===== src/rtl/call_latch.sv =====
// call_latch: request-registration stage ahead of the elevator Movement
// controller. It synchronises and edge-detects the car and hall buttons,
// holds each request until the door has dwelt open at that floor, and
// derives above/below/here hints from the current location.
module call_latch #(
    parameter int unsigned CLEAR_HOLD = 4
) (
    input  logic       CLK,
    input  logic       RST,
    input  logic [3:1] inCall,
    input  logic [3:1] outCall,
    input  logic [3:1] loc,
    input  logic [3:1] door,
    output logic [3:1] inPend,
    output logic [3:1] outPend,
    output logic [3:1] pending,
    output logic       reqAbove,
    output logic       reqBelow,
    output logic       reqHere,
    output logic [3:1] served
);

    localparam logic [3:0] HOLD    = 4'(CLEAR_HOLD);
    localparam logic [3:0] HOLD_M1 = 4'(CLEAR_HOLD - 1);

    function automatic logic onehot3(input logic [2:0] v);
        return (v != 3'b000) && ((v & (v - 3'd1)) == 3'b000);
    endfunction

    // Button vector: [5:3] hall, [2:0] car.
    logic [5:0] btn;
    logic [5:0] s1_q, s2_q, prev_q;
    logic [5:0] rise;
    logic [3:1] in_rise, out_rise;

    logic [3:1] in_pend_q, in_pend_d;
    logic [3:1] out_pend_q, out_pend_d;
    logic [3:1] served_q;
    logic [3:1] floor_q, floor_d;
    logic [3:0] dwell_q, dwell_d;
    logic [3:1] svc;
    logic [3:1] clr;
    logic       loc_ok;
    logic       svc_any;

    assign btn      = {outCall, inCall};
    assign rise     = s2_q & ~prev_q;
    assign in_rise  = rise[2:0];
    assign out_rise = rise[5:3];

    assign svc     = door & loc;
    assign loc_ok  = onehot3(loc);
    assign svc_any = loc_ok && onehot3(svc);

    // Two-flop synchroniser plus history flop for edge detection.
    always_ff @(posedge CLK or negedge RST) begin
        if (!RST) begin
            s1_q   <= '0;
            s2_q   <= '0;
            prev_q <= '0;
        end else begin
            s1_q   <= btn;
            s2_q   <= s1_q;
            prev_q <= s2_q;
        end
    end

    // Dwell counting: a new service floor restarts the count at 1, so the
    // clear lands CLEAR_HOLD-1 edges after the first edge that sees service.
    always_comb begin
        logic [3:0] base;
        dwell_d = '0;
        floor_d = '0;
        clr     = '0;
        base    = '0;
        if (svc_any) begin
            floor_d = svc;
            base    = (svc == floor_q) ? dwell_q : 4'd0;
            if (base < HOLD) begin
                dwell_d = base + 4'd1;
                if (base == HOLD_M1) begin
                    clr = svc;
                end
            end else begin
                dwell_d = base;
            end
        end
    end

    // Request latches: set on an unsuppressed rise, clear wins over set.
    always_comb begin
        in_pend_d  = (in_pend_q  | (in_rise  & ~svc)) & ~clr;
        out_pend_d = (out_pend_q | (out_rise & ~svc)) & ~clr;
    end

    // Latch, dwell and served-pulse state.
    always_ff @(posedge CLK or negedge RST) begin
        if (!RST) begin
            in_pend_q  <= '0;
            out_pend_q <= '0;
            dwell_q    <= '0;
            floor_q    <= '0;
            served_q   <= '0;
        end else begin
            in_pend_q  <= in_pend_d;
            out_pend_q <= out_pend_d;
            dwell_q    <= dwell_d;
            floor_q    <= floor_d;
            served_q   <= clr;
        end
    end

    assign inPend  = in_pend_q;
    assign outPend = out_pend_q;
    assign served  = served_q;
    assign pending = in_pend_q | out_pend_q;

    // Direction hints relative to the current floor; invalid loc gives none.
    always_comb begin
        reqAbove = 1'b0;
        reqBelow = 1'b0;
        reqHere  = 1'b0;
        case (loc)
            3'b001: begin
                reqAbove = pending[2] | pending[3];
                reqHere  = pending[1];
            end
            3'b010: begin
                reqAbove = pending[3];
                reqBelow = pending[1];
                reqHere  = pending[2];
            end
            3'b100: begin
                reqBelow = pending[1] | pending[2];
                reqHere  = pending[3];
            end
            default: begin
                reqAbove = 1'b0;
                reqBelow = 1'b0;
                reqHere  = 1'b0;
            end
        endcase
    end

endmodule

===== config.mk =====
export PLATFORM = ihp-sg13g2
export DESIGN_NAME = call_latch
export DESIGN_NICKNAME = d
export VERILOG_FILES = /design/src/rtl/call_latch.sv
export SDC_FILE = /design/constraint.sdc
export NUM_CORES = 1
export LEC_CHECK = 0
export ABC_AREA = 1
export BUFFER_PORTS_ARGS = -buffer_cell sg13g2_buf_4
export CORE_UTILIZATION = 53
export DETAILED_ROUTE_END_ITERATION = 6
export PLACE_DENSITY = 0.88
export SLEW_MARGIN = 20
export SYNTH_ARGS = -nofsm -noshare
export SYNTH_HDL_FRONTEND = slang
export SYNTH_SLANG_ARGS = --single-unit
export TNS_END_PERCENT = 10

===== constraint.sdc =====
create_clock -name CLK -period 1.4 [get_ports CLK]
set_clock_uncertainty 0.2 [all_clocks]
set_input_delay 0.28 -clock CLK [delete_from_list [all_inputs] [get_ports CLK]]
set_output_delay 0.28 -clock CLK [all_outputs]
set_load 0.02 [all_outputs]

# ---- Word level (Yosys, flattened, before mapping)
# Index checks and enable logic that the tools add are counted.
dict set report totals {
  output_inout_bits 15
  wordCells 50
  in_bits 14
  ff_bits 34
}
dict set report classes {
  n_eq_ne 5
  mux 10
  reduce_logical 7
  n_addsub 3
  bitwise 16
  magnitude_cmp 1
}
# op count
set op_table {}
lappend op_table {{AND 3 bit} 7}
lappend op_table {{2-to-1 mux 3 bit} 4}
lappend op_table {{2-to-1 mux 4 bit} 3}
lappend op_table {{bitwise OR 3 bit} 3}
lappend op_table {{AND 6 bit} 1}
lappend op_table {{zero test 3 bit} 2}
lappend op_table {{inverter 3 bit} 2}
lappend op_table {{inverter 6 bit} 1}
lappend op_table {{nonzero test 3 bit} 2}
lappend op_table {{subtractor 3 x 1 -> 3 bit, second input constant} 2}
lappend op_table {{adder 4 x 1 -> 4 bit, second input constant} 1}
lappend op_table {{== test 4 x 2 -> 1 bit, second input constant} 1}
lappend op_table {{< comparator 4 x 3 -> 1 bit, second input constant} 1}
lappend op_table {{case mux 1 bit (2 select lines)} 2}
lappend op_table {{== test 3 x 1 -> 1 bit, second input constant} 1}
lappend op_table {{== test 3 x 2 -> 1 bit, second input constant} 1}
lappend op_table {{== test 3 bit} 1}
lappend op_table {{== test 3 bit, second input constant} 1}
lappend op_table {{logical AND 1 bit} 3}
lappend op_table {{case mux 1 bit (3 select lines)} 1}
lappend op_table {{bitwise OR 1 bit} 2}

# ---- Longest topological paths before layout
# Gate-level depths: netlist (run 1).
dict set report depth {
  word_depth 9
  ltp_mapped 9
  ltp_nobuf 9
}

# ---- Worst setup path after synthesis (run 1)
# Ideal clock, no wire load.
dict set report synth_path {
  kind {input -> register}
  from {input port door[1] (netlist bit)}
  to {register in_pend_q (netlist bit inPend[1])}
  arrival_time_ns 0.990
  setup_ns 0.119
  path_buffers 0
  setup_slack_ns 0.091
  stages 7
  t_required_ns 1.081
  path_cell_list {nand2_2 -> xnor2_1 -> nand3_1 -> nor2_1 -> nand3_1 -> nor2b_2 -> nor2b_1}
}
dict set report synth_between {
  elab_chain_len 9
  word_cells_on_any_way 19
  classes_between {1 x add/sub; 1 x order compare; 2 x eq/ne; 4 x mux; 7 x bitwise; 4 x reduce/logical}
}
# element line_no
set synth_rtl {}
lappend synth_rtl {{start, declared} 13} ;# input logic [3:1] door,
lappend synth_rtl {{AND 3 bit (*)} 51} ;# assign svc = door & loc;
lappend synth_rtl {{branches (longest 5 deep; another with < comparator 4 x 3 -> 1 bit)} --}
lappend synth_rtl {{2-to-1 mux 3 bit (*)} 76} ;# if (svc_any) begin
lappend synth_rtl {{net clr (one bit)} 42} ;# logic [3:1] clr;
lappend synth_rtl {{inverter 3 bit (*)} 92} ;# in_pend_d = (in_pend_q | (in_rise & ~svc)) & ~clr;
lappend synth_rtl {{AND 3 bit (*)} 92}
lappend synth_rtl {{net in_pend_d (one bit)} 36} ;# logic [3:1] in_pend_q, in_pend_d;
lappend synth_rtl {{end signal, assigned} 105} ;# in_pend_q <= in_pend_d;
lappend synth_rtl {{end, declared} 36}
# Mark *: on every way through the listed nets, which the timed path passes.

# ---- Final worst setup path (run 1)
dict set report layout_path {
  from {input port loc[1] (netlist bit)}
  to {output port reqBelow}
}
dict set report layout_between {
  elab_chain_len 2
  word_cells_on_any_way 3
  classes_between {2 x eq/ne; 1 x mux}
}
# element line_no
set layout_rtl {}
lappend layout_rtl {{start, declared} 12} ;# input logic [3:1] loc,
lappend layout_rtl {{== test 3 bit or == test 3 x 2 -> 1 bit (tied branches)} 123} ;# case (loc)
lappend layout_rtl {{case mux 1 bit (2 select lines) (*)} 123}
lappend layout_rtl {{end, declared} 18} ;# output logic reqBelow,
# Mark *: on every way between the ends. The rest lies on a longest branch, timed or not.

==> results of run 1 <==
==> flip-flops by register name, summed over array words and instances, names as in the netlist <==
register / cells
served: 3
inPend: 3
prev_q: 6
s1_q: 6
outPend: 3
dwell_q: 4
floor_q: 3
s2_q: 6
==> what timing repair did <==
action                                 4_1_cts  5_1_grt
hold buffers                                 6        0
setup buffers                                0        1
setup endpoints to repair                    0        3
endpoints found under the hold margin        6        0
gates resized for setup                      0        9
==> layout by cell type (no fill, tap or decap), types with 5 or more instances in the layout <==
cell / count
dfrbpq_1: 30
nand3b_1: 8
buf_4: 28
inv_1: 13
buf_2: 11
dlygate4sd3_1: 6
nand3_1: 5
nand2_1: 8
nor2b_1: 9
nor2_1: 8
nand2b_1: 7
buf_1: 13
==> synth_stat cells <==
master    instances
o21ai_1           4
nor2_1           10
buf_2             1
nor3_1            2
nand2b_1          7
nor2b_2           3
xnor2_1           1
or2_1             1
nand2_1           9
a21oi_1           1
a21o_1            1
and3_1            1
dfrbpq_1         34
nand3_1           5
xor2_1            1
nor4_1            1
nand2_2           3
nor2b_1           9
nand3b_1          8
inv_1             8
==> per-layer routing <==
layer	GRT usage	share of wire	vias up	wire (um)
Metal1	-	-	506	-
Metal5	0	0	-	0
Metal2	0.1639	0.61	402	2293
Metal4	0	0.0048	0	18
Metal3	0.07536	0.39	6	1476
==> worst max-delay path, delay by kind of cell <==
family                 cells  cell delay (ps)
AOI/OAI and AO/OA          1              110
buffers and inverters      4              310
and+or+nand+nor            2              160
==> power by group through the flow <==
| stage | combinational, W | sequential [W] | clock (W) |
|---|---|---|---|
| after floorplan | 0.0000413 | 0.00132 | 0 |
| after global placement | 0.0000950 | 0.00132 | 0 |
| after detailed placement | 0.0000992 | 0.00132 | 0 |
| after CTS | 0.000110 | 0.00130 | 0.000356 |
| after global routing | 0.000121 | 0.00130 | 0.000404 |
| final | 0.000110 | 0.00130 | 0.000344 |
==> cells by family (layout without fill, tap and decap cells) <==
logic type | after synthesis | in the layout | share of synthesized area
DFF | 34 | 34 | 0.7067
and+or+nand+nor | 59 | 59 | 0.2340
AOI/OAI and AO/OA | 6 | 6 | 0.02463
xor gates and xnor gates | 2 | 2 | 0.01232
buffers and inverters | 9 | 73 | 0.02232
==> area by class of cell <==
type / count / area, sq um / area share
clock inverter: 6 / 32.66 / 0.01043
clock buffer: 9 / 81.65 / 0.02609
multi-input combinational: 67 / 656.8 / 0.2099
inverter: 8 / 45.36 / 0.01449
timing repair buffer: 50 / 640.5 / 0.2046
sequential: 34 / 1673 / 0.5345
==> stage by stage <==
stage | util | setup WS (ps)
after floorplan | - | 90.60
after global placement | 0.6773 | 15.30
after detailed placement | 0.6773 | -64.53
after CTS | 0.7272 | 29.80
after global routing | 0.7353 | -8.070
final | 0.7353 | 74.57
==> final timing paths <==
kind / from / endpoint / depth (start not counted)
max reg2reg: floor_q[3] / inPend[2] / 7
max in group asynchronous: RST / prev_q[1] / 3
min in group asynchronous: RST / s1_q[3] / 1
min: s1_q[0] / s2_q[0] / 0
max: loc[1] / reqBelow / 7
min reg2reg: s1_q[0] / s2_q[0] / 0
==> metrics.csv, run 1 <==
stage,metric,value,unit
sta,Slew headroom,0.9098,
floorplan,chip height,101.7,um
sta,"Slew Viols, Final",0,
synth,synth top area cells,"dfrbpq_1 71%, nand3b_1 4.3%, nor2b_1 3.5%, nor2_1 3.1%, nand2_1 2.8%",
clock_tree,clock buffer depth,2,
sta,min Tclk post-route,1325,ps
global_route,first-pass GRT wire length,6292,um
critical_path,critical path's most frequent cell,buf_4,
critical_path,Worst Path Arrival,850,ps
power_and_ir_drop,cell leakage power,94.38,nW
routing,First DRT Iteration DRCs,43,
power_and_ir_drop,switch share,0.1488,
finish,fraction of layout cells with a size suffix above 1,0.3161,
sta,Final setup viols,0,
job,MaxCap Viol Count,0,
sta,post-route setup TNS,0,ps
floorplan,Core ar.,4257,sq um
hold_path,hold crit path type,reg2reg,
routing,DRC,0,
clock_tree,CTS tree,done,
synth,Synth top area share,0.7067,
clock_tree,CTS Buf Count,9,
sta,hold slack,-3.818,ps
critical_path,WS Path Type,in2out,
power_and_ir_drop,Gate power share,0.062,
power_and_ir_drop,worst vdd ir,4.258,mV
sta,fmax,0.7545,GHz
sta,part of the cycle the worst path needs,0.9467,
synth,largest area contributor in the netlist,dfrbpq_1,
synth,yosys warns,1,
synth,"Seq/Total Area, Yosys",0.7067,
floorplan,IO Pins,29,
critical_path,Worst Path Required,920,ps
floorplan,Initial Util,0.5537,
routing,DR pass1 iterations,4,
power_and_ir_drop,register share of total power,0.741,
critical_path,slowest CP cell,nand3b_1,
floorplan,number of well taps,0,
placed_design,DP HPWL,3009,um
synth,syn nets,124,
synth,syn_area_per_cell,21.43,sq um
clock_tree,root cell of the clock tree,buf_2,
finish,Syn-to-layout area delta,32.79,%
floorplan,Die Wd,101.7,um
sta,Slew @ Worst Pin,226.2,ps
status,outcome,finished with violations,
synth,mapped cell area,2357,sq um
finish,diodes inserted,0,
placed_design,placed cell areas,2883,sq um
clock_tree,Worst-path clk slew,50,ps
clock_tree,clock tree sinks,34,
finish,final net count,184,
sta,"Hold Vio Cnt, Final",1,
clock_tree,clock latency on the worst-skew pair,230,ps
global_route,via count of the first global-routing pass,957,
power_and_ir_drop,Clock power frac,0.196,
placed_design,count of input and output buffers,28,
synth,Mapped Cells,110,
global_route,antenna violations before repair,0,
critical_path,crit-path max FO,3,
clock_tree,H-tree levels,3,
synth,post-synth cell types,20,
critical_path,"slowest stage delay, CP",110,ps
routing,routed vias,914,
routing,wire per inst,21.77,um
finish,cell area after layout,3130,sq um
critical_path,CP endpoint kind,output pin,
power_and_ir_drop,NetSw,0.0002614,W
synth,Yosys reg bits,34,
placed_design,DP Cell Count,152,
global_route,largest net degree at the start of global routing,9,
placed_design,global placement routability congestion,0.5055,
finish,Non-Filler Instances,174,
routing,vias per inst,5.253,
floorplan,Rows,17,
routing,Detailed Route WL,3788,um
global_route,GRT Residual Overflow,0,
critical_path,"Cell Chain, Critical Path","buf_4, inv_1, nand3b_1, buf_1, nand2_1, a21o_1, buf_4",
status,failing checks,hold timing,
power_and_ir_drop,Power Total,0.001757,W
finish,Fillers,183,
global_route,Total GRT Usage,0.05668,
power_and_ir_drop,P_int,0.001495,W
sta,max-fanout violation count,0,
power_and_ir_drop,Power Dens Cells,561.2,nW/um^2
critical_path,Worst setup SP type,input port,
routing,Antenna Nets Post-Route,0,
critical_path,"reg-to-reg slack, setup",140,ps
floorplan,Die ar.,10340,sq um
(Power assumes the default switching activity.)
==> run 2, diff against run 1 <==
--- a/config.mk
+++ b/config.mk
@@ -9,7 +9,7 @@
 export BUFFER_PORTS_ARGS = -buffer_cell sg13g2_buf_4
 export CORE_UTILIZATION = 53
 export DETAILED_ROUTE_END_ITERATION = 6
-export PLACE_DENSITY = 0.88
+export PLACE_DENSITY = 0.81
 export SLEW_MARGIN = 20
 export SYNTH_ARGS = -nofsm -noshare
 export SYNTH_HDL_FRONTEND = slang
==> metrics.csv, run 2 (synthesized netlist as in run 1, its figures left out) <==
stage,metric,value,unit
status,outcome,finished with violations,
status,failing checks,hold timing,
clock_tree,clock buffer depth,2,
routing,DRC,0,
placed_design,DP Cell Count,150,
critical_path,r2r endpoint,outPend[1],
finish,diodes inserted,0,
floorplan,Initial Util,0.5537,
finish,Syn-to-layout area delta,31.18,%
routing,First DRT Iteration DRCs,84,
placed_design,global placement routability congestion,0.4863,
sta,hold slack,-5.725,ps
global_route,Total GRT Usage,0.05777,
power_and_ir_drop,cell leakage power,96.64,nW
global_route,largest net degree at the start of global routing,9,
floorplan,chip height,101.7,um
routing,DR pass1 iterations,4,
global_route,Metal4 Use GR,0.003288,
power_and_ir_drop,register share of total power,0.733,
floorplan,Die Wd,101.7,um
clock_tree,root cell of the clock tree,buf_2,
sta,"Hold Vio Cnt, Final",2,
finish,most frequent cells in the layout,"32 x dfrbpq_1, 28 x buf_4, 13 x buf_1, 12 x inv_1, 10 x buf_2",
power_and_ir_drop,Gate power share,0.061,
finish,Non-Filler Instances,172,
clock_tree,clock latency on the worst-skew pair,250,ps
critical_path,crit path launch,outPend[2],
sta,min Tclk post-route,1328,ps
global_route,busiest grt layer,Metal2,
power_and_ir_drop,worst vdd ir,4.859,mV
floorplan,Die ar.,10340,sq um
routing,routed vias,928,
sta,Slew headroom,0.9113,
power_and_ir_drop,NetSw,0.0002838,W
clock_tree,CTS Buf Count,9,
global_route,Metal3 Use GR,0.07158,
critical_path,WS Path Type,reg2out,
critical_path,reg2reg path depth,8,
hold_path,Hold Crit Depth,0,
global_route,GRT Residual Overflow,0,
clock_tree,CTS tree,done,
hold_path,HP Start,s1_q[1],
global_route,antenna violations before repair,0,
sta,post-route setup TNS,0,ps
critical_path,"reg-to-reg slack, setup",120,ps
sta,Final setup viols,0,
sta,Slew @ Worst Pin,222.4,ps
sta,part of the cycle the worst path needs,0.9488,
sta,max-fanout violation count,0,
power_and_ir_drop,Clock power frac,0.206,
routing,Antenna Nets Post-Route,0,
critical_path,CP endpoint kind,output pin,
finish,final net count,182,
routing,wire per inst,22.73,um
floorplan,Rows,17,
power_and_ir_drop,switch share,0.1599,
hold_path,hold crit path type,reg2reg,
floorplan,IO Pins,29,
global_route,via count of the first global-routing pass,973,
floorplan,number of well taps,0,
global_route,first-pass GRT wire length,6307,um
clock_tree,H-tree levels,3,
sta,"Slew Viols, Final",0,
job,MaxCap Viol Count,0,
critical_path,Worst Path Arrival,850,ps
finish,fraction of layout cells with a size suffix above 1,0.2965,
routing,Detailed Route WL,3909,um
placed_design,DP HPWL,3107,um
critical_path,Worst setup SP type,flip-flop,
finish,Largest regs,"prev_q: 6 flops, s1_q: 6 flops, s2_q: 6 flops",
global_route,global routing usage on Metal2,0.1710,
clock_tree,clock tree sinks,34,
routing,vias per inst,5.395,
placed_design,count of input and output buffers,28,
hold_path,WHS Endpoint,s2_q[1],
critical_path,worst r2r src,floor_q[2],
sta,fmax,0.7529,GHz
power_and_ir_drop,Power Dens Cells,574.2,nW/um^2
clock_tree,Worst-path clk slew,60,ps
floorplan,Core ar.,4257,sq um
power_and_ir_drop,P_int,0.001491,W
critical_path,Worst Path Required,920,ps
critical_path,crit-path max FO,4,
finish,"leading cell type in the layout, fill and taps excluded",dfrbpq_1,
[run 2: changes by cell type in the layout (fill, tap and decap cells not counted), sizes merged]
cell and change:
buf -2
[run 2: worst max-delay path by stage]
stage,to,slack (ps),depth (start not counted)
floorplan,inPend[1],90,7
global placement,outPend[1],30,9
detailed placement,outPend[3],-40,9
CTS,reqAbove,40,5
global route,reqBelow,-8,5
finish,reqBelow,70,5
[run 2: what timing repair did]
item | in CTS | in global routing
setup buffers | 0 | 1
endpoints found under the hold margin | 6 | 0
endpoints found under the setup margin | 1 | 3
pin swaps | 0 | 2
gates resized for setup | 1 | 6
hold buffers | 6 | 0
[run 2: power by group through the flow]
stage,Combinational (W),Sequential (W),Clock (W)
2_1_floorplan,0.0000413,0.00132,0
3_3_place_gp,0.0000933,0.00132,0
3_5_place_dp,0.0000976,0.00132,0
4_1_cts,0.000108,0.00130,0.000373
5_1_grt,0.000118,0.00130,0.000417
6_report,0.000109,0.00130,0.000366
[run 2: cell type report]
| cell class | instances | area, sq um |
|---|---|---|
| multi-input cells | 67 | 653.2 |
| fillers | 180 | 1165 |
| clock buffers | 9 | 81.65 |
| flip-flops and latches | 34 | 1669 |
| clock inverters | 6 | 32.66 |
| inverters | 8 | 47.17 |
| repair buffers | 48 | 607.8 |
[run 2: per-layer routing]
metal | vias to the layer above | routed length, um
Metal1 | 500 | -
Metal2 | 390 | 2262
Metal3 | 38 | 1420
Metal4 | 0 | 225
Metal5 | - | 0
[run 2: critical path: stages (launching register included)]
cell and delay [ps]:
dfrbpq_2 200, inv_1 60, nand2_2 80, nor2b_1 90
a21o_1 110, buf_4 80
[run 2: per-stage QoR]
step	power (W)	cell area (sq um)	utilization	setup WS (ps)	hold WS, ps
after floorplan	0.001359	2357	-	90.60	-16.42
after global placement	0.001412	2850	0.6697	33.93	-15.44
after detailed placement	0.001418	2850	0.6697	-35.63	-15.78
after CTS	0.001782	3066	0.7204	40.80	0.4312
after global routing	0.001836	3092	0.7263	-8.004	1.882
final	0.001775	3092	0.7263	71.73	-5.725
==> run 3, diff against run 2 <==
==> config.mk (replaced) <==
export PLATFORM = ihp-sg13g2
export DESIGN_NAME = call_latch
export DESIGN_NICKNAME = d
export VERILOG_FILES = /design/src/rtl/call_latch.sv
export SDC_FILE = /design/constraint.sdc
export NUM_CORES = 1
export LEC_CHECK = 0
export ABC_AREA = 0
export BUFFER_PORTS_ARGS = -buffer_cell sg13g2_buf_4
export CORE_UTILIZATION = 53
export DETAILED_ROUTE_END_ITERATION = 6
export PLACE_DENSITY = 0.89
export SLEW_MARGIN = 20
export SYNTH_ARGS = -nofsm -noshare
export SYNTH_HDL_FRONTEND = slang
export SYNTH_SLANG_ARGS = --single-unit
export TNS_END_PERCENT = 20
==> metrics.csv, run 3 <==
stage,metric,value,unit
floorplan,IO Pins,29,
global_route,antenna violations before repair,0,
critical_path,"slowest stage delay, CP",200,ps
sta,Slew @ Worst Pin,231.1,ps
floorplan,Initial Util,0.5597,
finish,Largest regs,"prev_q: 6 flops, s1_q: 6 flops, s2_q: 6 flops",
critical_path,Worst Path Required,920,ps
critical_path,"reg-to-reg slack, setup",210,ps
routing,DR pass1 iterations,4,
status,failing checks,hold timing,
finish,Register Area,1677,sq um
critical_path,slowest CP cell,dfrbpq_2,
power_and_ir_drop,switch share,0.1535,
sta,RSZ-0062 raised after global routing,yes,
synth,Mapped Cells,113,
critical_path,Worst Path Arrival,870,ps
placed_design,DP HPWL,3031,um
critical_path,r2r endpoint,inPend[1],
synth,ys flop type,dfrbpq_1,
power_and_ir_drop,worst vdd ir,4.184,mV
sta,part of the cycle the worst path needs,0.9668,
hold_path,HP Start,s1_q[3],
clock_tree,clock tree sinks,34,
floorplan,Die ar.,10510,sq um
hold_path,WHS Endpoint,s2_q[3],
power_and_ir_drop,Power Total,0.001758,W
global_route,largest net degree at the start of global routing,9,
power_and_ir_drop,Power Dens Cells,570.1,nW/um^2
clock_tree,clock latency on the worst-skew pair,230,ps
synth,"Seq/Total Area, Yosys",0.6892,
routing,wire per inst,23.63,um
clock_tree,root cell of the clock tree,buf_2,
routing,Metal4 WL,60,um
job,MaxCap Viol Count,0,
sta,max-fanout violation count,0,
synth,Yosys reg bits,34,
power_and_ir_drop,register share of total power,0.741,
clock_tree,H-tree levels,3,
synth,top-count cell post-synth,dfrbpq_1,
routing,routed vias,968,
floorplan,Die Wd,102.5,um
global_route,via count of the first global-routing pass,995,
global_route,Total GRT Usage,0.05762,
finish,area of the multi-input gates,684.0,sq um
power_and_ir_drop,Clock power frac,0.199,
sta,hold slack,-1.658,ps
hold_path,hold crit path type,reg2reg,
power_and_ir_drop,NetSw,0.0002697,W
critical_path,WS Path Type,reg2out,
floorplan,Rows,17,
power_and_ir_drop,P_int,0.001488,W
hold_path,Hold Crit Depth,0,
finish,Fillers,180,
sta,min Tclk post-route,1354,ps
critical_path,reg2reg path depth,4,
sta,Slew headroom,0.9078,
power_and_ir_drop,Gate power share,0.060,
finish,diodes inserted,0,
synth,largest area contributor in the netlist,dfrbpq_1,
routing,WL Metal2,2304,um
sta,"Slew Viols, Final",0,
critical_path,"Cell Chain, Critical Path","nor2_2, nor2_1, a22oi_1, o21ai_1, buf_4",
finish,most frequent cells in the layout,"28 x dfrbpq_1, 28 x buf_4, 12 x a21oi_1",
synth,yosys warns,1,
routing,First DRT Iteration DRCs,69,
sta,"Hold Vio Cnt, Final",1,
clock_tree,Worst-path clk slew,50,ps
placed_design,DP Worst Slack,47.95,ps
critical_path,crit-path max FO,4,
synth,post-synth cell types,21,
routing,DRC,0,
placed_design,global placement routability congestion,0.4868,
finish,final net count,179,
routing,Antenna Nets Post-Route,0,
routing,vias per inst,5.728,
routing,Detailed Route WL,3993,um
clock_tree,clock buffer depth,2,
critical_path,CP endpoint kind,output pin,
routing,Metal3 wire len,1628,um
synth,Synth top area share,0.6892,
global_route,GRT Residual Overflow,0,
synth,Post-synth top cells,"34 x dfrbpq_1, 13 x a21oi_1, 13 x nor2_1",
floorplan,Core ar.,4318,sq um
status,outcome,finished with violations,
critical_path,Worst setup SP type,flip-flop,
critical_path,worst r2r src,dwell_q[3],
floorplan,number of well taps,0,
placed_design,count of input and output buffers,28,
power_and_ir_drop,cell leakage power,101.7,nW
synth,syn_area_per_cell,21.39,sq um
finish,post-route core utilization,0.7139,
floorplan,chip height,102.5,um
sta,fmax,0.7388,GHz
synth,syn nets,127,
clock_tree,CTS Buf Count,9,
sta,final worst slack,46.45,ps
finish,Syn-to-layout area delta,27.55,%
sta,Final setup viols,0,
global_route,first-pass GRT wire length,6372,um
clock_tree,CTS tree,done,
synth,synth top area cells,"dfrbpq_1 69%, a21oi_1 4.9%, nor2_1 3.9%, nor2b_1 3.0%, and2_1 2.3%",
synth,mapped cell area,2417,sq um
finish,fraction of layout cells with a size suffix above 1,0.3018,
## run 3: worst max-delay path, delay by kind of cell, from the launching register on
kind,cells,cell delay [ps]
AOI/OAI and AO/OA,2,170
buffers and inverters,1,100
DFF,1,200
and+or+nand+nor,2,180
## run 3: cell type report
class / instances / area share
flip-flops and latches: 34 / 0.5438
multi-input cells: 71 / 0.2219
repair buffers: 44 / 0.1878
clock buffers: 9 / 0.02649
clock inverters: 6 / 0.01059
inverters: 5 / 0.009417
## run 3: metrics by stage
step / std cells / hold WS, ps / area (sq um) / setup TNS (ps)
global placement: 145 / -15.29 / 2820 / 0
CTS: 166 / 0.6367 / 3041 / -2.504
detailed placement: 145 / -15.78 / 2820 / 0
finish: 169 / -1.658 / 3083 / 0
floorplan: 113 / -16.42 / 2417 / 0
global route: 169 / 8.670 / 3083 / -92.82
## run 3: routing by layer
metal   track usage  share of wire
Metal5            0              0
Metal2       0.1587           0.58
Metal4            0          0.015
Metal3      0.08222           0.41
## run 3: kinds of logic (layout without fill, tap and decap cells)
| family | after synthesis | after routing | share of synthesized area |
|---|---|---|---|
| buffers and inverters | 8 | 64 | 0.03454 |
| flip-flops | 34 | 34 | 0.6892 |
| XOR/XNOR | 3 | 3 | 0.01802 |
| AND/OR/NAND/NOR | 47 | 47 | 0.1727 |
| AO/OA/AOI/OAI | 21 | 21 | 0.08551 |
## run 3: power by group through the flow
stage               clock (W)  combinational, W  sequential (W)
finish               0.000349          0.000105         0.00130
global route         0.000400          0.000115         0.00130
CTS                  0.000358          0.000104         0.00130
detailed placement          0         0.0000933         0.00132
global placement            0         0.0000891         0.00132
floorplan                   0         0.0000458         0.00132
## run 3: how the worst max path moves through the flow
stage	endpoint	depth (start not counted)	from	slack, ps
global route	reqHere	5	inPend[2]	-40
global placement	reqHere	5	loc[3]	130
detailed placement	dwell_q[1]	6	loc[2]	50
finish	reqHere	5	inPend[2]	50
CTS	reqHere	5	inPend[2]	-3
floorplan	reqHere	4	loc[2]	220
## run 3: timing repair
action                                  in CTS  in global routing
endpoints found under the hold margin        6                  0
pin swaps                                    0                  4
setup buffers                                0                  3
hold buffers                                 6                  0
endpoints found under the setup margin       3                  3
resized for setup                            4                  7
